File: src/rtl/alu16_reg_if.sv
// alu16_reg_if: operand/result bundle for the registered ALU stage.
//
// Signals:
//   inM, inN  operands                   (master -> slave)
//   opc       operation select           (master -> slave)
//   inC       carry/borrow/shift-in bit  (master -> slave)
//   outF      registered result          (slave -> master)
//   zer       registered zero flag       (slave -> master)
//   neg       registered negative flag   (slave -> master)
//   co        registered carry/borrow    (slave -> master)
//
// Handshake: there is none. Every rising clk edge accepts the operands
// present at that edge, and the result shows up one cycle later. There is
// no valid/ready pair and no stall.
interface alu16_reg_if #(
    parameter int WIDTH = 16
);
    logic [WIDTH-1:0] inM;
    logic [WIDTH-1:0] inN;
    logic [2:0]       opc;
    logic             inC;
    logic [WIDTH-1:0] outF;
    logic             zer;
    logic             neg;
    logic             co;

    modport master (
        output inM, inN, opc, inC,
        input  outF, zer, neg, co
    );

    modport slave (
        input  inM, inN, opc, inC,
        output outF, zer, neg, co
    );
endinterface

File: src/rtl/alu16_reg.sv
// alu16_reg: registered arithmetic/logic unit with a 3-bit opcode and carry-in.
//
// Ports:
//   clk    system clock, rising edge
//   rst_n  synchronous active-low reset
//   bus    alu16_reg_if slave modport (operands in, registered result/flags out)
//
// Opcodes: 000 ADD, 001 SUB, 010 AND, 011 OR, 100 XOR, 101 NOT, 110 SHL,
// 111 reserved (result 0). Latency is exactly one cycle, and all outputs
// are registered.
module alu16_reg #(
    parameter int WIDTH = 16
) (
    input  logic         clk,
    input  logic         rst_n,
    alu16_reg_if.slave   bus
);
    logic [WIDTH:0]   sumExt;
    logic [WIDTH:0]   diffExt;
    logic [WIDTH:0]   cinExt;
    logic [WIDTH-1:0] nextF;
    logic             nextCo;

    assign cinExt = {{WIDTH{1'b0}}, bus.inC};

    // One extra bit holds the carry. For the difference, that bit is the
    // borrow, because it is set exactly when M < N + inC.
    assign sumExt  = {1'b0, bus.inM} + {1'b0, bus.inN} + cinExt;
    assign diffExt = {1'b0, bus.inM} - {1'b0, bus.inN} - cinExt;

    always_comb begin
        nextF  = '0;
        nextCo = 1'b0;
        case (bus.opc)
            3'b000: begin
                nextF  = sumExt[WIDTH-1:0];
                nextCo = sumExt[WIDTH];
            end
            3'b001: begin
                nextF  = diffExt[WIDTH-1:0];
                nextCo = diffExt[WIDTH];
            end
            3'b010: nextF = bus.inM & bus.inN;
            3'b011: nextF = bus.inM | bus.inN;
            3'b100: nextF = bus.inM ^ bus.inN;
            3'b101: nextF = ~bus.inM;
            3'b110: begin
                nextF  = {bus.inM[WIDTH-2:0], bus.inC};
                nextCo = bus.inM[WIDTH-1];
            end
            // The reserved code and any unknown opcode both fall here. The
            // result is a clean zero, so a bad opcode spoils only one result.
            default: begin
                nextF  = '0;
                nextCo = 1'b0;
            end
        endcase
    end

    // The flags are computed from the same nextF that is being registered,
    // so they always agree with outF.
    always_ff @(posedge clk) begin
        if (!rst_n) begin
            bus.outF <= '0;
            bus.zer  <= 1'b1;
            bus.neg  <= 1'b0;
            bus.co   <= 1'b0;
        end else begin
            bus.outF <= nextF;
            bus.zer  <= (nextF == '0);
            bus.neg  <= nextF[WIDTH-1];
            bus.co   <= nextCo;
        end
    end
endmodule

File: src/flat_wrapper.sv
// flat-port wrapper written by rule: the top's interface ports become plain ports
module alu16_reg_flat 
#(
    parameter int WIDTH = 16
)
  (clk, rst_n, bus_inM, bus_inN, bus_opc, bus_inC, bus_outF, bus_zer, bus_neg, bus_co);
  alu16_reg_if #(.WIDTH(WIDTH)) bus_i ();
  input  logic clk;
  input  logic rst_n;
  input wire logic [$bits(bus_i.inM)-1:0] bus_inM;
  input wire logic [$bits(bus_i.inN)-1:0] bus_inN;
  input wire logic [$bits(bus_i.opc)-1:0] bus_opc;
  input wire logic [$bits(bus_i.inC)-1:0] bus_inC;
  output wire logic [$bits(bus_i.outF)-1:0] bus_outF;
  output wire logic [$bits(bus_i.zer)-1:0] bus_zer;
  output wire logic [$bits(bus_i.neg)-1:0] bus_neg;
  output wire logic [$bits(bus_i.co)-1:0] bus_co;
  assign bus_i.inM = bus_inM;
  assign bus_i.inN = bus_inN;
  assign bus_i.opc = bus_opc;
  assign bus_i.inC = bus_inC;
  assign bus_outF = bus_i.outF;
  assign bus_zer = bus_i.zer;
  assign bus_neg = bus_i.neg;
  assign bus_co = bus_i.co;
  alu16_reg #(.WIDTH(WIDTH)) u_core (.clk(clk), .rst_n(rst_n), .bus(bus_i));
endmodule
File: config.mk
export PLATFORM = ihp-sg13g2
export DESIGN_NAME = alu16_reg_flat
export DESIGN_NICKNAME = d
export VERILOG_FILES = /design/src/rtl/alu16_reg_if.sv /design/src/rtl/alu16_reg.sv /design/src/flat_wrapper.sv
export SDC_FILE = /design/constraint.sdc
export NUM_CORES = 1
export LEC_CHECK = 0
export ABC_AREA = 1
export CAP_MARGIN = 20
export CORE_MARGIN = 20
export CORE_UTILIZATION = 64
export CTS_CLUSTER_SIZE = 6
export DETAILED_ROUTE_END_ITERATION = 8
export DONT_BUFFER_PORTS = 1
export PLACE_DENSITY = 0.79
export SYNTH_ARGS = -nofsm -noshare
export SYNTH_HDL_FRONTEND = slang
export SYNTH_SLANG_ARGS = --single-unit
File: constraint.sdc
create_clock -name clk -period 3.05 [get_ports clk]
set_input_delay 0.1525 -clock clk [delete_from_list [all_inputs] [get_ports clk]]
set_output_delay 0.1525 -clock clk [all_outputs]
set_load 0.01 [all_outputs]
File: ihp-sg13g2_excerpts/config.mk
# Some lines of ihp-sg13g2/config.mk
# The design's config.mk overrides what is set with ?=.
export DONT_USE_CELLS += \
sg13g2_lgcp_1 \
sg13g2_sighold \
sg13g2_slgcp_1 \
sg13g2_dfrbp_2
export CORE_MARGIN ?= 17.5
export PLACE_DENSITY ?= 0.65
export MIN_ROUTING_LAYER    ?= Metal2
export MAX_ROUTING_LAYER    ?= Metal5
File: ihp-sg13g2_excerpts/tech.lef
# Some lines of ihp-sg13g2/lef/sg13g2_tech.lef
LAYER Metal2
  TYPE ROUTING ;
  DIRECTION VERTICAL ;
  PITCH 0.48 ;
  WIDTH 0.20 ;
END Metal2
LAYER Metal3
  TYPE ROUTING ;
  DIRECTION HORIZONTAL ;
  PITCH 0.42 ;
  WIDTH 0.20 ;
END Metal3
LAYER Metal4
  TYPE ROUTING ;
  DIRECTION VERTICAL ;
  PITCH 0.48 ;
  WIDTH 0.20 ;
END Metal4
LAYER Metal5
  TYPE ROUTING ;
  DIRECTION HORIZONTAL ;
  PITCH 0.42 ;
  WIDTH 0.20 ;
END Metal5
# Some lines of ihp-sg13g2/lef/sg13g2_stdcell.lef
SITE CoreSite
  CLASS CORE ;
  SIZE 0.48 BY 3.78 ;
END CoreSite
File: ihp-sg13g2_excerpts/setRC.tcl
# Some lines of ihp-sg13g2/setRC.tcl
# Resistance in kohm and capacitance in pF, per um of wire. Final timing uses extracted values instead.
set_layer_rc -layer Metal2 -resistance 2.53519E-03 -capacitance 1.69121E-04
set_layer_rc -layer Metal3 -resistance 1.54329E-03 -capacitance 1.82832E-04
set_layer_rc -layer Metal4 -resistance 6.31424E-04 -capacitance 1.66454E-04
set_layer_rc -layer Metal5 -resistance 6.84051E-04 -capacitance 8.57431E-05
set_wire_rc -signal -resistance 2.07259E-03 -capacitance 1.73072E-04
set_wire_rc -clock -resistance 2.48603E-03 -capacitance 1.44812E-04
File: ihp-sg13g2_excerpts/cells.lib
/* Parts of the Liberty data used for synthesis and timing (excerpt, values as in the source). It
   holds, for a selection of cell families, the type with the most instances after synthesis of the
   first run. Some cells of the worst setup path after synthesis of the first run are included.
   Delay tables are given for some arcs of that path, cut to the rows and columns near its slews and
   loads. Other cells, attributes and tables are omitted. */
/* ihp-sg13g2/lib/sg13g2_stdcell_typ_1p20V_25C.lib */
library (sg13g2_stdcell_typ_1p20V_25C) {
  delay_model : table_lookup;
  capacitive_load_unit (1,pf);
  leakage_power_unit : "1pW";
  time_unit : "1ns";
  voltage_unit : "1V";
  input_threshold_pct_fall : 50;
  input_threshold_pct_rise : 50;
  nom_temperature : 25;
  nom_voltage : 1.2;
  output_threshold_pct_fall : 50;
  output_threshold_pct_rise : 50;
  slew_lower_threshold_pct_fall : 20;
  slew_lower_threshold_pct_rise : 20;
  slew_upper_threshold_pct_fall : 80;
  slew_upper_threshold_pct_rise : 80;
  operating_conditions (sg13g2_stdcell_typ_1p20V_25C) {
    process : 1;
    temperature : 25;
    voltage : 1.2;
  }
  lu_table_template (TIMING_DELAY_7x7ds1) {
    variable_1 : input_net_transition;
    variable_2 : total_output_net_capacitance;
  }
  cell (sg13g2_buf_16) {
    area : 45.36;
    pin (X) {
      direction : "output";
      function : "A";
      max_capacitance : 4.8;
      timing () {
        related_pin : "A";
        timing_sense : positive_unate;
        timing_type : combinational;
        cell_fall (TIMING_DELAY_7x7ds1) {
          index_1 ("0.0186, 0.0966, 0.174");
          index_2 ("0.001, 0.3744");
          values ( \
            "0.0631229, 0.12956", \
            "0.100157, 0.167888", \
            "0.124746, 0.194519" \
          );
        }
      }
    }
    pin (A) {
      direction : "input";
      capacitance : 0.0170499;
    }
  }
  cell (sg13g2_inv_1) {
    area : 5.4432;
    cell_leakage_power : 63.0032;
    pin (Y) {
      direction : "output";
      function : "!(A)";
      max_capacitance : 0.3;
    }
    pin (A) {
      direction : "input";
      capacitance : 0.00286745;
    }
  }
  cell (sg13g2_nand2_1) {
    area : 7.2576;
    cell_leakage_power : 81.2456;
    pin (Y) {
      direction : "output";
      function : "!(A*B)";
      max_capacitance : 0.3;
    }
    pin (A) {
      direction : "input";
      capacitance : 0.00288593;
    }
    pin (B) {
      direction : "input";
      capacitance : 0.00297812;
    }
  }
  cell (sg13g2_nand2_2) {
    area : 10.8864;
    pin (Y) {
      direction : "output";
      function : "!(A*B)";
      max_capacitance : 0.6;
      timing () {
        related_pin : "A";
        timing_sense : negative_unate;
        timing_type : combinational;
        cell_fall (TIMING_DELAY_7x7ds1) {
          index_1 ("0.0186, 0.0966");
          index_2 ("0.001, 0.0468");
          values ( \
            "0.027759, 0.128487", \
            "0.0486642, 0.169885" \
          );
        }
      }
      timing () {
        related_pin : "B";
        timing_sense : negative_unate;
        timing_type : combinational;
        cell_fall (TIMING_DELAY_7x7ds1) {
          index_1 ("0.0186, 0.0966");
          index_2 ("0.001, 0.0468");
          values ( \
            "0.0335398, 0.133185", \
            "0.0573555, 0.170153" \
          );
        }
      }
    }
    pin (A) {
      direction : "input";
      capacitance : 0.00559162;
    }
    pin (B) {
      direction : "input";
      capacitance : 0.00571313;
    }
  }
  cell (sg13g2_nand2b_2) {
    area : 14.5152;
    pin (Y) {
      direction : "output";
      function : "!(!A_N*B)";
      max_capacitance : 0.6;
      timing () {
        related_pin : "B";
        timing_sense : negative_unate;
        timing_type : combinational;
        cell_rise (TIMING_DELAY_7x7ds1) {
          index_1 ("0.0186, 0.0966");
          index_2 ("0.001, 0.0468, 0.078");
          values ( \
            "0.0202435, 0.0865096, 0.129812", \
            "0.0386663, 0.129232, 0.174052" \
          );
        }
      }
    }
    pin (A_N) {
      direction : "input";
      capacitance : 0.00219968;
    }
    pin (B) {
      direction : "input";
      capacitance : 0.00561566;
    }
  }
  cell (sg13g2_nor2_1) {
    area : 7.2576;
    cell_leakage_power : 82.9235;
    pin (Y) {
      direction : "output";
      function : "!(A+B)";
      max_capacitance : 0.3;
    }
    pin (A) {
      direction : "input";
      capacitance : 0.00304068;
    }
    pin (B) {
      direction : "input";
      capacitance : 0.00291906;
    }
  }
  cell (sg13g2_nor2_2) {
    area : 10.8864;
    pin (Y) {
      direction : "output";
      function : "!(A+B)";
      max_capacitance : 0.3;
      timing () {
        related_pin : "A";
        timing_sense : negative_unate;
        timing_type : combinational;
        cell_rise (TIMING_DELAY_7x7ds1) {
          index_1 ("0.0186, 0.0966");
          index_2 ("0.001, 0.0234");
          values ( \
            "0.0393946, 0.106203", \
            "0.0627281, 0.136898" \
          );
        }
      }
    }
    pin (A) {
      direction : "input";
      capacitance : 0.00580332;
    }
    pin (B) {
      direction : "input";
      capacitance : 0.00560432;
    }
  }
}
# ---- After elaboration in Yosys (flattened, before gate mapping)
# Index checks and enable logic that the tools add are counted.
dict set report word_totals {
  word_cells 22
  reg_bits 19
  input_bits 38
}
dict set report classes {
  n_addsub 4
  reduce_logical 2
  n_bitwise 4
  eq_ne 6
  n_mux 2
}
# op count
set ops {}
lappend ops {{$pmux 16 s7} 1}
lappend ops {{$add 16x16->17} 1}
lappend ops {{$add 17x1->17} 1}
lappend ops {{$sub 16x16->17} 1}
lappend ops {{$sub 17x1->17} 1}
lappend ops {{$and 16x16->16} 1}
lappend ops {{$logic_not 16->1} 1}
lappend ops {{$not 16->16} 1}
lappend ops {{$or 16x16->16} 1}
lappend ops {{$xor 16x16->16} 1}
lappend ops {{$eq 3x3->1 const B} 3}
lappend ops {{$eq 3x2->1 const B} 2}
lappend ops {{$eq 3x1->1 const B} 1}
lappend ops {{$logic_not 3->1} 1}
lappend ops {{$pmux 1 s3} 1}

# ---- Longest topological paths before layout
# Gate-level depths: netlist of the first run.
dict set report logic_depth {
  word_depth 4
  mapped_depth 28
  depth_no_buf 28
}

# ---- Worst setup path before layout of the first run
# No wires, ideal clock.
dict set report synth_timing {
  path_type {input to register}
  startpoint {input bus_inM[1]}
  endpoint {register, netlist name u_core.bus.zer}
  setup_ps 119
  t_arrival_ps 1671
  cell_stages 24
  path_slack_ps 1260
  t_required_ps 2931
  cell_sequence {buf_16 -> nand2_2 -> nor2b_2 -> nand2_2 -> nand2_2 -> nand2_2 -> nand2b_2 -> nand3_1 -> nand2b_2 -> nand3_1 -> nand2_2 -> nand3_1 -> nand2b_2 -> nand3_1 -> nand2b_2 -> nand3_1 -> nand2_1 -> nor2_1 -> nor2_2 -> nand2_2 -> nor2_2 -> nor2b_2 -> nand2_2 -> nand2_2}
}
dict set report synth_between {
  elab_chain_len 4
  word_cells_on_any_way 10
  classes_between {4 x add/sub; 1 x mux; 4 x bitwise; 1 x reduce/logical}
}
# element line
set synth_lines {}
lappend synth_lines {{from (decl)} flat_wrapper.sv:10} ;# input wire logic [$bits(bus_i.inM)-1:0] bus_inM;
lappend synth_lines {{$sub 16x16->17 or $add 16x16->17 (tied branches)} {alu16_reg.sv:29, alu16_reg.sv:28}}
lappend synth_lines {{$sub 17x1->17 or $add 17x1->17 (tied branches)} {alu16_reg.sv:29, alu16_reg.sv:28}}
lappend synth_lines {{$pmux 16 s7 *} alu16_reg.sv:34} ;# case (bus.opc)
lappend synth_lines {{$logic_not 16->1 *} alu16_reg.sv:70} ;# bus.zer <= (nextF == '0);
# Mark *: on every way between the ends. The rest lies on a longest branch, timed or not.
# A chain may end at the register's enable or synchronous reset.

# ---- Worst setup path after layout of the first run
dict set report layout_timing {
  startpoint {input bus_opc[1]}
  endpoint {register, netlist name u_core.bus.zer}
}
dict set report layout_between {
  elab_chain_len 3
  word_cells_on_any_way 9
  classes_between {6 x eq/ne; 1 x mux; 2 x reduce/logical}
}
# element line
set layout_lines {}
lappend layout_lines {{from (decl)} flat_wrapper.sv:12} ;# input wire logic [$bits(bus_i.opc)-1:0] bus_opc;
lappend layout_lines {{$eq 3x3->1, or another cell as far along} alu16_reg.sv:34}
lappend layout_lines {{$pmux 16 s7 *} alu16_reg.sv:34}
lappend layout_lines {{$logic_not 16->1 *} alu16_reg.sv:70}
# Marked as above.

# ---- Cells and area after synthesis of the first run, for the excerpt's cell types
# lib_cell count area_um2
set synth_cells_by_type {}
lappend synth_cells_by_type {nand2_1 89 645.9}
lappend synth_cells_by_type {inv_1 66 359.3}
lappend synth_cells_by_type {nor2_1 57 413.7}
lappend synth_cells_by_type {nand2_2 27 293.9}
lappend synth_cells_by_type {nor2_2 7 76.2}
lappend synth_cells_by_type {nand2b_2 5 72.6}
lappend synth_cells_by_type {buf_16 1 45.4}
lappend synth_cells_by_type {{types not in the excerpt (23)} 245 3104.1}
lappend synth_cells_by_type {{all cells} 497 5011.0}

# ---- Slew, load and delay along the worst setup path after synthesis of the first run
# No wires, ideal clock.
dict set report synth_path_start {
  path_type {input to register}
  port_arrival_ns 0.1525
}
# lib_cell pins edges input_transition_ns fanout output_load_pF cell_delay_ns out_arrival_ns
set synth_path_arcs {}
lappend synth_path_arcs {buf_16 A->X fall->fall 0.0000 7 0.0261 0.0587 0.2112}
lappend synth_path_arcs {nand2_2 B->Y fall->rise 0.0203 4 0.0140 0.0440 0.2552}
lappend synth_path_arcs {nor2b_2 B_N->Y rise->rise 0.0418 3 0.0115 0.1210 0.3762}
lappend synth_path_arcs {nand2_2 B->Y rise->fall 0.0672 3 0.0112 0.0724 0.4486}
lappend synth_path_arcs {nand2_2 A->Y fall->rise 0.0512 2 0.0087 0.0410 0.4895}
lappend synth_path_arcs {nand2_2 A->Y rise->fall 0.0368 2 0.0084 0.0496 0.5391}
lappend synth_path_arcs {nand2b_2 B->Y fall->rise 0.0419 3 0.0088 0.0383 0.5774}
lappend synth_path_arcs {nand3_1 A->Y rise->fall 0.0362 2 0.0086 0.0966 0.6740}
lappend synth_path_arcs {nand2b_2 B->Y fall->rise 0.0960 2 0.0058 0.0481 0.7221}
lappend synth_path_arcs {nand3_1 A->Y rise->fall 0.0374 2 0.0085 0.0966 0.8188}
lappend synth_path_arcs {nand2_2 A->Y fall->rise 0.0964 2 0.0058 0.0485 0.8672}
lappend synth_path_arcs {nand3_1 A->Y rise->fall 0.0376 2 0.0086 0.0971 0.9643}
lappend synth_path_arcs {nand2b_2 B->Y fall->rise 0.0962 2 0.0059 0.0483 1.0126}
lappend synth_path_arcs {nand3_1 A->Y rise->fall 0.0375 2 0.0084 0.0958 1.1084}
lappend synth_path_arcs {nand2b_2 B->Y fall->rise 0.0961 2 0.0059 0.0482 1.1567}
lappend synth_path_arcs {nand3_1 A->Y rise->fall 0.0375 2 0.0084 0.0958 1.2525}
lappend synth_path_arcs {nand2_1 A->Y fall->rise 0.0947 1 0.0030 0.0508 1.3033}
lappend synth_path_arcs {nor2_1 B->Y rise->fall 0.0385 1 0.0058 0.0399 1.3432}
lappend synth_path_arcs {nor2_2 A->Y fall->rise 0.0361 2 0.0087 0.0681 1.4113}
lappend synth_path_arcs {nand2_2 A->Y rise->fall 0.0578 1 0.0055 0.0491 1.4604}
lappend synth_path_arcs {nor2_2 B->Y fall->rise 0.0361 1 0.0027 0.0412 1.5015}
lappend synth_path_arcs {nor2b_2 B_N->Y rise->rise 0.0329 1 0.0057 0.0994 1.6009}
lappend synth_path_arcs {nand2_2 A->Y rise->fall 0.0461 1 0.0055 0.0457 1.6466}
lappend synth_path_arcs {nand2_2 A->Y fall->rise 0.0341 1 0.0014 0.0248 1.6714}
dict set report synth_path_end {
  t_arrival_ns 1.6714
  t_required_ns 2.9314
  path_slack_ns 1.2600
}

==> summary.md, run 1 <==
| Metric | Value |
|---|---|
| Avg Cell Area, Syn | 10.1 sq um |
| Die width | 128 um |
| Pre-CTS WS | 1.02 ns |
| CP endpoint kind | register |
| P_sw | 217 uW |
| Minimum clock period | 1.88 ns |
| Final WS setup | 1.17 ns |
| Top FF cell, synth | dfrbpq_1 |
| Clock transition at the registers of the reported paths | 0.03 ns |
| Int Pwr | 492 uW |
| Htree depth | 2 |
| GR Util All Layers | 9.02% |
| Startpoint Class | primary input |
| Post-CTS setup buffers | 0 |
| Remaining antenna violation count | 0 |
| Highest-count cells in the layout ignoring fill and taps | nand2_1, inv_1, nor2_1, a21oi_1, nand3_1 |
| DR pass1 iterations | 4 |
| First-pass GRT wire length | 17500 um |
| Pins Over Slew Limit | 0 |
| First DRT Iteration DRCs | 167 |
| Crit path DAT | 1.95 ns |
| Row count | 22 |
| CTS tree | built |
| IO Count | 57 |
| Post-DP HPWL | 9260 um |
| Fin. Hold Viols | 0 |
| Required time of the critical path | 3.12 ns |
| Largest net degree at the start of global routing | 9 |
| Die height | 128 um |
| Status | finished, final reports clean |
| Gp weighted congestion | 0.495 |
| Mapped cell area | 5010 sq um |
| Switching Fraction | 30.6% |
| DRC Markers | 0 |
| Clk pwr share | 15.1% |
| Via count | 3157 |
| Port bufs | 0 |
| VDD IR max | 1.96 mV |
| WL Metal4 | 399 um |
| Max-fanout violation count | 0 |
| Setup TNS Final | 0 ns |
| CTS Buf Count | 5 |
| Final WL | 10800 um |
| Grt ovf | 0 |
| Worst Setup SP | bus_opc[1] |
| Vias in the first global route | 2989 |
| Die area | 16500 sq um |
| Cts repair resizes | 0 |
| Top sig layer | Metal4 |
| Flop pwr share | 49.8% |
| DR WL/cell | 20.7 um |
| Hold Path Class | in -> reg |
| Max FO, Critical Path | 7 |
| # diodes | 0 |
| Commonest non-fill, non-tap cell in the layout | nand2_1 |
| Share of cells above drive strength 1 | 10.6% |
| Initial core utilization | 68.2% |
| Critical path class | in -> reg |
| Fmax | 0.531 GHz |
| Final setup vio count | 0 |
| Metal3 wire len | 4980 um |
| Hold path startpoint | rst_n |
| Worst-Margin Slew | 0.480 ns |
| Leak | 152 nW |
| Syn Inst Count | 497 |
| Synth Register Bits | 18 |
| RSZ-0062 raised after global routing | false |
| Post-route clock period utilization | 61.7% |
| Maximum clock insertion buffer count | 2 |
| Max cap viols | 0 |
| Total Power | 709 uW |
| Clock Sinks | 18 |
| Vias per std cell | 6.07 |
| Post-synth cell types | 30 |
| Core box area | 7340 sq um |
| Area growth from synthesis to layout | 3.08% |
| Synth Warn # | 1 |
| TAP cells | 0 |
| Combinational share of power | 35.1% |
| Initial antenna violation count | 0 |
| Hold Buf Count CTS | 0 |
| Slew headroom | 80.9% |
| Seq/Total Area, Yosys | 17.6% |
| Pwr/cell area | 137 nW/um^2 |
| NumNets Final | 558 |
| Root Buffer Master | buf_4 |
| Wire length on Metal2 | 5400 um |
## final timing paths
kind | to | slack [ns] | depth (start not counted)
min | u_core.bus.zer$_SDFF_PN1_ | 0.04 | 1
max | u_core.bus.zer$_SDFF_PN1_ | 1.17 | 24
## area by class of cell
type                    instances  area (sq um)
clock inverters                 2          10.9
repair buffers                  8          58.1
clock buffers                   5          72.6
multi-input cells             395          3590
inverters                      74           421
fillers                       417          2180
tie cells                      18           131
flip-flops and latches         18           882
## registers in the layout, indices dropped and copies added, names as in the netlist
signal	cells
u_core.bus.co	1
u_core.bus.outF	15
u_core.bus.neg	1
u_core.bus.zer	1
## power by group through the flow
| stage | clock [mW] | combinational [mW] | sequential (mW) |
|---|---|---|---|
| 6_report | 0.107 | 0.249 | 0.353 |
| 5_1_grt | 0.118 | 0.280 | 0.355 |
| 4_1_cts | 0.111 | 0.244 | 0.354 |
| 3_5_place_dp | 0 | 0.243 | 0.357 |
| 3_3_place_gp | 0 | 0.237 | 0.357 |
| 2_1_floorplan | 0 | 0.203 | 0.354 |
## Yosys cell counts, types with 2 or more instances
cell type	number	area (sq um)
a21oi_1	45	408
nand2_2	27	294
nand3_1	45	408
nor2b_2	2	25.4
nand2b_2	5	72.6
buf_1	7	50.8
nor2_2	7	76.2
nand4_1	4	43.5
nor2b_1	8	72.6
and3_1	2	25.4
nand2_1	89	646
xnor2_1	12	174
dfrbpq_1	18	882
inv_1	66	359
a22oi_1	10	108
and2_1	9	81.6
nor3_1	9	81.6
nand2b_1	13	118
nor4_1	2	21.8
o21ai_1	35	318
a221oi_1	11	160
inv_2	7	50.8
nor2_1	57	414
## worst max-delay path, stage by stage
cell     delay, ns
inv_1         0.03
nor2_1        0.09
inv_2         0.08
nor2_2        0.11
inv_2         0.08
nor2_1        0.05
nor4_1        0.16
o21ai_1       0.07
nor2_1        0.10
nand4_1       0.14
nor2_1        0.08
nand2_1       0.06
nor2_1        0.07
nand2_1       0.06
nor2_1        0.06
nand2_1       0.06
nor2_1        0.07
nand2_1       0.06
nor2_1        0.08
nand2_2       0.07
nor2_2        0.04
nor2b_2       0.11
nand2_2       0.05
nand2_2       0.03
## layer usage
layer	global-route usage, %	up-vias
Metal5	0	-
Metal4	0.318	0
Metal3	14.6	79
Metal2	22.1	1412
Metal1	-	1666
## metrics by stage
stage / instance area (sq um) / util, % / hold slack [ns] / cells
5_1_grt: 5170 / 70.3 / 0.0287 / 520
2_1_floorplan: 5130 / - / 0.306 / 514
6_report: 5170 / 70.3 / 0.0367 / 520
4_1_cts: 5170 / 70.3 / 0.0338 / 520
3_3_place_gp: 5080 / 69.2 / 0.224 / 513
3_5_place_dp: 5080 / 69.2 / 0.225 / 513
## logic make-up (layout without fill, tap and decap cells)
group,count (synthesis),count (layout),share of synthesized area [%]
flops,18,18,17.6
compound gates,103,103,20.4
other cells,1,18,0.145
buf+inv,83,89,10.6
simple gates,279,279,47.5
xor+xnor,13,13,3.77
Power figures use the tool's default switching activity.
==> run 2: changes to the inputs <==
--- a/config.mk
+++ b/config.mk
@@ -5,10 +5,10 @@
 export SDC_FILE = /design/constraint.sdc
 export NUM_CORES = 1
 export LEC_CHECK = 0
-export ABC_AREA = 1
+export ABC_AREA = 0
 export CAP_MARGIN = 20
 export CORE_MARGIN = 20
-export CORE_UTILIZATION = 64
+export CORE_UTILIZATION = 61
 export CTS_CLUSTER_SIZE = 6
 export DETAILED_ROUTE_END_ITERATION = 8
 export DONT_BUFFER_PORTS = 1
==> constraint.sdc (replaced) <==
create_clock -name clk -period 1.7 [get_ports clk]
set_input_delay 0.085 -clock clk [delete_from_list [all_inputs] [get_ports clk]]
set_output_delay 0.085 -clock clk [all_outputs]
set_load 0.01 [all_outputs]
==> run 2 against run 1 <==
Compared with the run above: the flow now finishes with violations (negative setup slack); global-route usage rose by 1.2 points; synthesized cell count rose by 13%; sequential power rose by 79%; cell area rose by 24%; non-clock buffer count rose by 79; worst hold slack improved by 0.040 ns; via count rose by 31%; clock-buffer cell count did not move; routed wire length rose by 39%; highest routed layer is now Metal5; critical endpoint unchanged; first-iteration DRC count rose by 130%; clock power rose by 100%; synthesized area rose by 21%.
==> summary.md, run 2 <==
| Metric | Value |
|---|---|
| Status | complete, but fails checks |
| Failing checks | negative setup slack |
| Die height | 140 um (+8.7%) |
| Final setup vio count | 8 (+8) |
| VDD IR max | 2.08 mV (+6.2%) |
| Top FF cell, synth | dfrbpq_1 |
| Top post-synthesis cells by area | dfrbpq_1, o21ai_1, nor2_1, a21oi_1, nand2_1 |
| Max FO, Critical Path | 11 (+4) |
| Int Pwr | 970 uW (+97%) |
| RSZ-0062 raised after global routing | true |
| Flop pwr share | 45.6% (-4.2 points) |
| Htree depth | 2 (unchanged) |
| Final WS setup | -0.276 ns (-1.44 ns) |
| Clock transition at the registers of the reported paths | 0.04 ns (about the same) |
| Dominant cell type by area after synthesis | dfrbpq_1 |
| Pins Over Slew Limit | 0 (unchanged) |
| Share of cells above drive strength 1 | 5.83% (-4.7 points) |
| Minimum clock period | 1.98 ns |
| Largest reg by FF count | u_core.bus.outF |
| Seq/Total Area, Yosys | 14.5% (-3.1 points) |
| Remaining antenna violation count | 0 (unchanged) |
| Synth Warn # | 1 (unchanged) |
| Area growth from synthesis to layout | 5.98% |
| Startpoint Class | primary input |
| Setup TNS Final | -1.19 ns (-1.19 ns) |
| IO Count | 57 (unchanged) |
| Post-route clock period utilization | 116% |
| Top cell by count, worst path | o21ai_1 |
| Syn Inst Count | 562 (+13%) |
| CP endpoint kind | register |
| DRC Markers | 0 (unchanged) |
| NumNets Final | 655 (+17%) |
| Multi-input gate area | 4580 sq um (+27%) |
| Clock Sinks | 18 (unchanged) |
| Gp weighted congestion | 0.515 (+4.2%) |
| Max cap viols | 0 (unchanged) |
| Die width | 140 um (+8.7%) |
| Grt ovf | 0 (unchanged) |
| DR pass1 iterations | 5 (+1) |
| First-pass GRT wire length | 23500 um (+34%) |
| Slew headroom | 86.2% (+5.3 points) |
| Count leader, synth | o21ai_1 |
| Pre-CTS WS | -0.486 ns (-1.50 ns) |
| Required time of the critical path | 1.76 ns (-1.36 ns) |
| TAP cells | 0 (unchanged) |
| Final WL | 15000 um (+39%) |
| Placed cell area | 6150 sq um (+21%) |
| Vias per std cell | 6.70 (+10%) |
| Mapped cell area | 6070 sq um (+21%) |
| Pwr/cell area | 216 nW/um^2 (+57%) |
| Die area | 19500 sq um (+18%) |
| Crit path DAT | 2.04 ns (+0.09 ns) |
| GR Util All Layers | 10.2% (+1.2 points) |
| Port bufs | 0 (unchanged) |
| Worst-Margin Slew | 0.346 ns (-0.134 ns) |
| Switching Fraction | 30.0% (-0.57 points) |
| Yosys top cell area share | 14.5% (-3.1 points) |
| Critical path's slowest cell | or4_1 |
| Synth Register Bits | 18 (unchanged) |
| Commonest cells in the netlist | o21ai_1, nor2_1, nand2_1 |
| Largest net degree at the start of global routing | 61 (+52) |
| Largest register FFs | 15 (unchanged) |
| Maximum clock insertion buffer count | 2 (unchanged) |
| Vias in the first global route | 3668 (+23%) |
| Core box area | 9390 sq um (+28%) |
| Row count | 25 (+14%) |
| # diodes | 0 (unchanged) |
| Post-synth cell types | 37 (+23%) |
| Placed Cells | 593 (+16%) |
| Post-DP HPWL | 11300 um (+22%) |
| Initial antenna violation count | 0 (unchanged) |
| Root Buffer Master | buf_4 |
| Commonest non-fill, non-tap cell in the layout | o21ai_1 |
| Clk pwr share | 15.5% (+0.4 points) |
| Combinational share of power | 38.9% (+3.8 points) |
| P_sw | 417 uW (+92%) |
| Max-fanout violation count | 0 (unchanged) |
| Leak | 204 nW (+34%) |
| CTS tree | built |
| Crit path cell chain | nand2b_2, a221oi_1, buf_2, o21ai_1, nor3_2, nor3_2, or4_1, buf_1, nand4_1, nand3_1, mux2_1, o21ai_1, nor4_2, nand4_1, o21ai_1 |
| Final instance area | 6430 sq um (+24%) |
| Via count | 4136 (+31%) |
| Highest-count cells in the layout ignoring fill and taps | o21ai_1, buf_1, nor2_1, nand2_1, a21oi_1 |
| Hold Path Class | in -> reg |
| CTS Buf Count | 5 (unchanged) |
| Finished Layout Cells | 617 (+19%) |
| Area taken by flip-flops and latches | 882 sq um (unchanged) |
| Avg Cell Area, Syn | 10.8 sq um (+7.1%) |
| Critical path class | in -> reg |
| Fin. Hold Viols | 0 (unchanged) |
| DR WL/cell | 24.3 um (+17%) |
| CP max stage delay | 0.24 ns (+0.08 ns) |
| Fmax | 0.506 GHz |
| Initial core utilization | 64.6% (-3.6 points) |
| First DRT Iteration DRCs | 379 (+130%) |
| Filler cell count | 541 (+30%) |
run 2: changes by cell type in the layout (fill, tap and decap cells not counted), sizes merged, moves of 11 or more:
cell   delta
o21ai    +58
or2      +15
nor2     +12
inv      -54
and2     +11
nand2    -64
buf      +78
nor3     +12
nand3    -26
run 2: cell type report:
class	instances	share of cell area (%)
inverter	20	1.75
timing repair buffer	87	10.0
sequential	18	13.7
tie	18	2.03
clock inverter	2	0.169
clock buffer	5	1.13
multi-input combinational	467	71.2
run 2: worst paths after layout:
check        from                             end  slack (ns)  cells after the start
max    bus_inM[0]       u_core.bus.zer$_SDFF_PN1_       -0.28                     15
min         rst_n  u_core.bus.outF[12]$_SDFF_PN0_        0.08                      2
run 2: power by group through the flow:
stage | Combinational (mW) | Clock (mW) | Sequential [mW]
2_1_floorplan | 0.462 | 0 | 0.634
6_report | 0.539 | 0.214 | 0.633
3_3_place_gp | 0.477 | 0 | 0.642
3_5_place_dp | 0.495 | 0 | 0.642
5_1_grt | 0.589 | 0.238 | 0.636
4_1_cts | 0.517 | 0.223 | 0.635
run 2: through the flow:
stage / hold slack, ns / utilization [%] / power, mW
after CTS: 0.0577 / 68.1 / 1.38
after global routing: 0.0817 / 68.5 / 1.46
final: 0.0770 / 68.5 / 1.39
after global placement: 0.160 / 65.4 / 1.12
after floorplan: 0.252 / - / 1.10
after detailed placement: 0.158 / 65.4 / 1.14
run 2: critical path, delay by kind of cell:
kind                   cells  cell delay [ns]
AOI/OAI and AO/OA          4             0.46
and+or+nand+nor            8             1.09
muxes                      1             0.18
buffers and inverters      2             0.22
run 2: layer usage:
layer | GRT usage, % | wire (um) | up-vias
Metal4 | 0.216 | 1390 | 4
Metal1 | - | - | 2041
Metal3 | 15.2 | 6460 | 245
Metal2 | 27.1 | 7090 | 1846
Metal5 | 0 | 48 | -
run 2: what timing repair did:
action,in CTS,in global routing
endpoints found under the setup margin,7,9
endpoints found under the hold margin,8,0
pin swaps,25,7
cloned,0,0
hold buffers,1,0
setup buffers,21,3
resized for setup,5,4
run 2: cell families after synthesis:
logic type | synth area share, %
XOR/XNOR | 5.26
AO/OA/AOI/OAI | 28.9
multiplexers | 2.39
buffers and inverters | 11.4
flip-flops | 14.5
AND/OR/NAND/NOR | 37.4
other | 0.120
==> run 3: changes to the inputs <==
--- a/config.mk
+++ b/config.mk
@@ -8,7 +8,7 @@
 export ABC_AREA = 0
 export CAP_MARGIN = 20
 export CORE_MARGIN = 20
-export CORE_UTILIZATION = 61
+export CORE_UTILIZATION = 64
 export CTS_CLUSTER_SIZE = 6
 export DETAILED_ROUTE_END_ITERATION = 8
 export DONT_BUFFER_PORTS = 1
==> constraint.sdc (replaced) <==
create_clock -name clk -period 2 [get_ports clk]
set_input_delay 0.1 -clock clk [delete_from_list [all_inputs] [get_ports clk]]
set_output_delay 0.1 -clock clk [all_outputs]
set_load 0.01 [all_outputs]
==> run 3 against run 2 <==
Compared with the run above: the run now ends clean; total power decreased by 17%; cell area decreased by 3.1%; final cell count decreased by 4.5%; first-iteration DRC count increased by 13%; global-route usage decreased by 0.67 points; routed wire length decreased by 5.6%; utilization decreased by 0.46 points; combinational power decreased by 18%; critical path depth unchanged; via count decreased by 2.5%.
==> summary.md, run 3 (synthesized netlist as in run 2, its figures left out) <==
| Metric | Value |
|---|---|
| Status | finished, final reports clean |
| CP endpoint kind | register |
| Maximum clock insertion buffer count | 2 (unchanged) |
| Vias per std cell | 6.85 (+2.2%) |
| Via count | 4034 (-2.5%) |
| Highest-count cells in the layout ignoring fill and taps | o21ai_1, nor2_1, buf_1, nand2_1, a21oi_1 |
| First-pass GRT wire length | 21800 um (-7.3%) |
| Critical path class | in -> reg |
| Pins Over Slew Limit | 0 (unchanged) |
| Fmax | 0.508 GHz |
| RSZ-0062 raised after global routing | true |
| Pre-CTS WS | -0.214 ns (+0.272 ns) |
| Clock transition at the registers of the reported paths | 0.04 ns (about the same) |
| Worst Setup SP | bus_inM[0] |
| Vias in the first global route | 3554 (-3.1%) |
| Initial core utilization | 66.2% (+1.6 points) |
| Max-fanout violation count | 0 (unchanged) |
| Die height | 137 um (-1.7%) |
| Post-route clock period utilization | 98.5% |
| Int Pwr | 815 uW (-16%) |
| Die area | 18900 sq um (-3.4%) |
| Setup TNS Final | 0 ns (+1.19 ns) |
| Initial antenna violation count | 0 (unchanged) |
| Post-DP HPWL | 10700 um (-5.7%) |
| IO Count | 57 (unchanged) |
| DR pass1 iterations | 7 (+2) |
| Hold path startpoint | rst_n |
| Placed cell area | 5930 sq um (-3.5%) |
| Multi-input gate area | 4570 sq um (-0.16%) |
| Max FO, Critical Path | 11 (unchanged) |
| CTS tree | built |
| Hold Path Class | in -> reg |
| GR Util All Layers | 9.57% (-0.67 points) |
| Area growth from synthesis to layout | 2.72% |
| Gp weighted congestion | 0.506 (-1.8%) |
| CTS Buf Count | 5 (unchanged) |
| Htree depth | 2 (unchanged) |
| Max cap viols | 0 (unchanged) |
| Startpoint Class | primary input |
| Final instance area | 6230 sq um (-3.1%) |
| Commonest non-fill, non-tap cell in the layout | o21ai_1 |
| Root Buffer Master | buf_4 |
| Switching Fraction | 29.0% (-1.0 points) |
| Share of cells above drive strength 1 | 6.28% (+0.45 points) |
| DR WL/cell | 24.0 um (-1.1%) |
| Minimum clock period | 1.97 ns |
| Largest net degree at the start of global routing | 61 (unchanged) |
| Remaining antenna violation count | 0 (unchanged) |
| Area taken by flip-flops and latches | 882 sq um (unchanged) |
| Crit path DAT | 2.02 ns (-0.02 ns) |
| Filler cell count | 547 (+1.1%) |
| Required time of the critical path | 2.05 ns (+0.29 ns) |
| Slew headroom | 81.2% (-5.0 points) |
| Critical path's slowest cell | nor3_2 |
| Clk pwr share | 14.8% (-0.7 points) |
| VDD IR max | 2.51 mV (+21%) |
| Largest register FFs | 15 (unchanged) |
| First DRT Iteration DRCs | 427 (+13%) |
| Crit path cell chain | nand2b_2, a221oi_1, buf_2, o21ai_1, nor3_2, nor3_2, nor4_2, buf_1, nor3_2, a21oi_2, xnor2_1, o21ai_1, nor4_2, nand4_1, o21ai_1 |
| P_sw | 333 uW (-20%) |
| # diodes | 0 (unchanged) |
| Worst-Margin Slew | 0.471 ns (+0.125 ns) |
| Grt ovf | 0 (unchanged) |
| Family with the most delay on the worst path | simple AND/OR/NAND/NOR gates |
| Port bufs | 0 (unchanged) |
| Die width | 137 um (-1.7%) |
| Core box area | 9160 sq um (-2.4%) |
| CP max stage delay | 0.20 ns (-0.04 ns) |
| Fin. Hold Viols | 0 (unchanged) |
| Combinational share of power | 38.3% (-0.6 points) |
| Flop pwr share | 46.9% (+1.3 points) |
| Final WS setup | 0.0308 ns (+0.307 ns) |
| Pwr/cell area | 184 nW/um^2 (-15%) |
| Final setup vio count | 0 (-8) |
| Largest reg by FF count | u_core.bus.outF |
| Final WL | 14200 um (-5.6%) |
| WP buf/inv | 2 (unchanged) |
| DRC Markers | 0 (unchanged) |
| Clock Sinks | 18 (unchanged) |
| TAP cells | 0 (unchanged) |
| NumNets Final | 627 (-4.3%) |
| Row count | 25 (unchanged) |
| Leak | 197 nW (-3.3%) |
## run 3: cell count changes in the layout (fill, tap and decap cells not counted), sizes merged
cell and delta:
buf -29, dlygate4sd3 +1
## run 3: cell type report
| type | count | share of cell area, % |
|---|---|---|
| clock buffers | 5 | 1.16 |
| clock inverters | 2 | 0.175 |
| inverters | 20 | 1.83 |
| multi-input cells | 467 | 73.3 |
| flip-flops and latches | 18 | 14.1 |
| tie cells | 18 | 2.10 |
| repair buffers | 59 | 7.28 |
## run 3: through the flow
step / cells / utilization (%) / power, mW / hold WS [ns]
after CTS: 576 / 66.2 / 1.12 / 0.0151
after detailed placement: 567 / 64.8 / 0.946 / 0.183
after floorplan: 579 / - / 0.925 / 0.267
after global placement: 567 / 64.8 / 0.936 / 0.173
after global routing: 589 / 68.0 / 1.21 / 0.0237
final: 589 / 68.0 / 1.15 / 0.0211
## run 3: power groups by stage
| stage | clock, mW | combinational [mW] | sequential, mW |
|---|---|---|---|
| floorplan | 0 | 0.386 | 0.539 |
| global placement | 0 | 0.391 | 0.545 |
| detailed placement | 0 | 0.400 | 0.546 |
| CTS | 0.175 | 0.407 | 0.541 |
| global route | 0.187 | 0.483 | 0.541 |
| finish | 0.170 | 0.440 | 0.539 |
## run 3: worst paths after layout
check	end	slack [ns]	depth (start not counted)
hold / removal	u_core.bus.outF[12]$_SDFF_PN0_	0.02	2
setup / recovery	u_core.bus.zer$_SDFF_PN1_	0.03	15
## run 3: timing repair
action / 4_1_cts / 5_1_grt
hold buffers: 2 / 0
gates resized for setup: 2 / 12
cloned: 0 / 0
endpoints found under the setup margin: 1 / 1
endpoints found under the hold margin: 7 / 0
setup buffers: 0 / 13
pin swaps: 1 / 37
## run 3: routing by layer
metal | track usage [%] | up-vias | part of all wire (%) | wire [um]
Metal1 | - | 1979 | - | -
Metal2 | 25.3 | 1805 | 50 | 7010
Metal3 | 14.3 | 245 | 42 | 5890
Metal4 | 0.0493 | 5 | 8.6 | 1210
Metal5 | 0 | - | 0.28 | 40
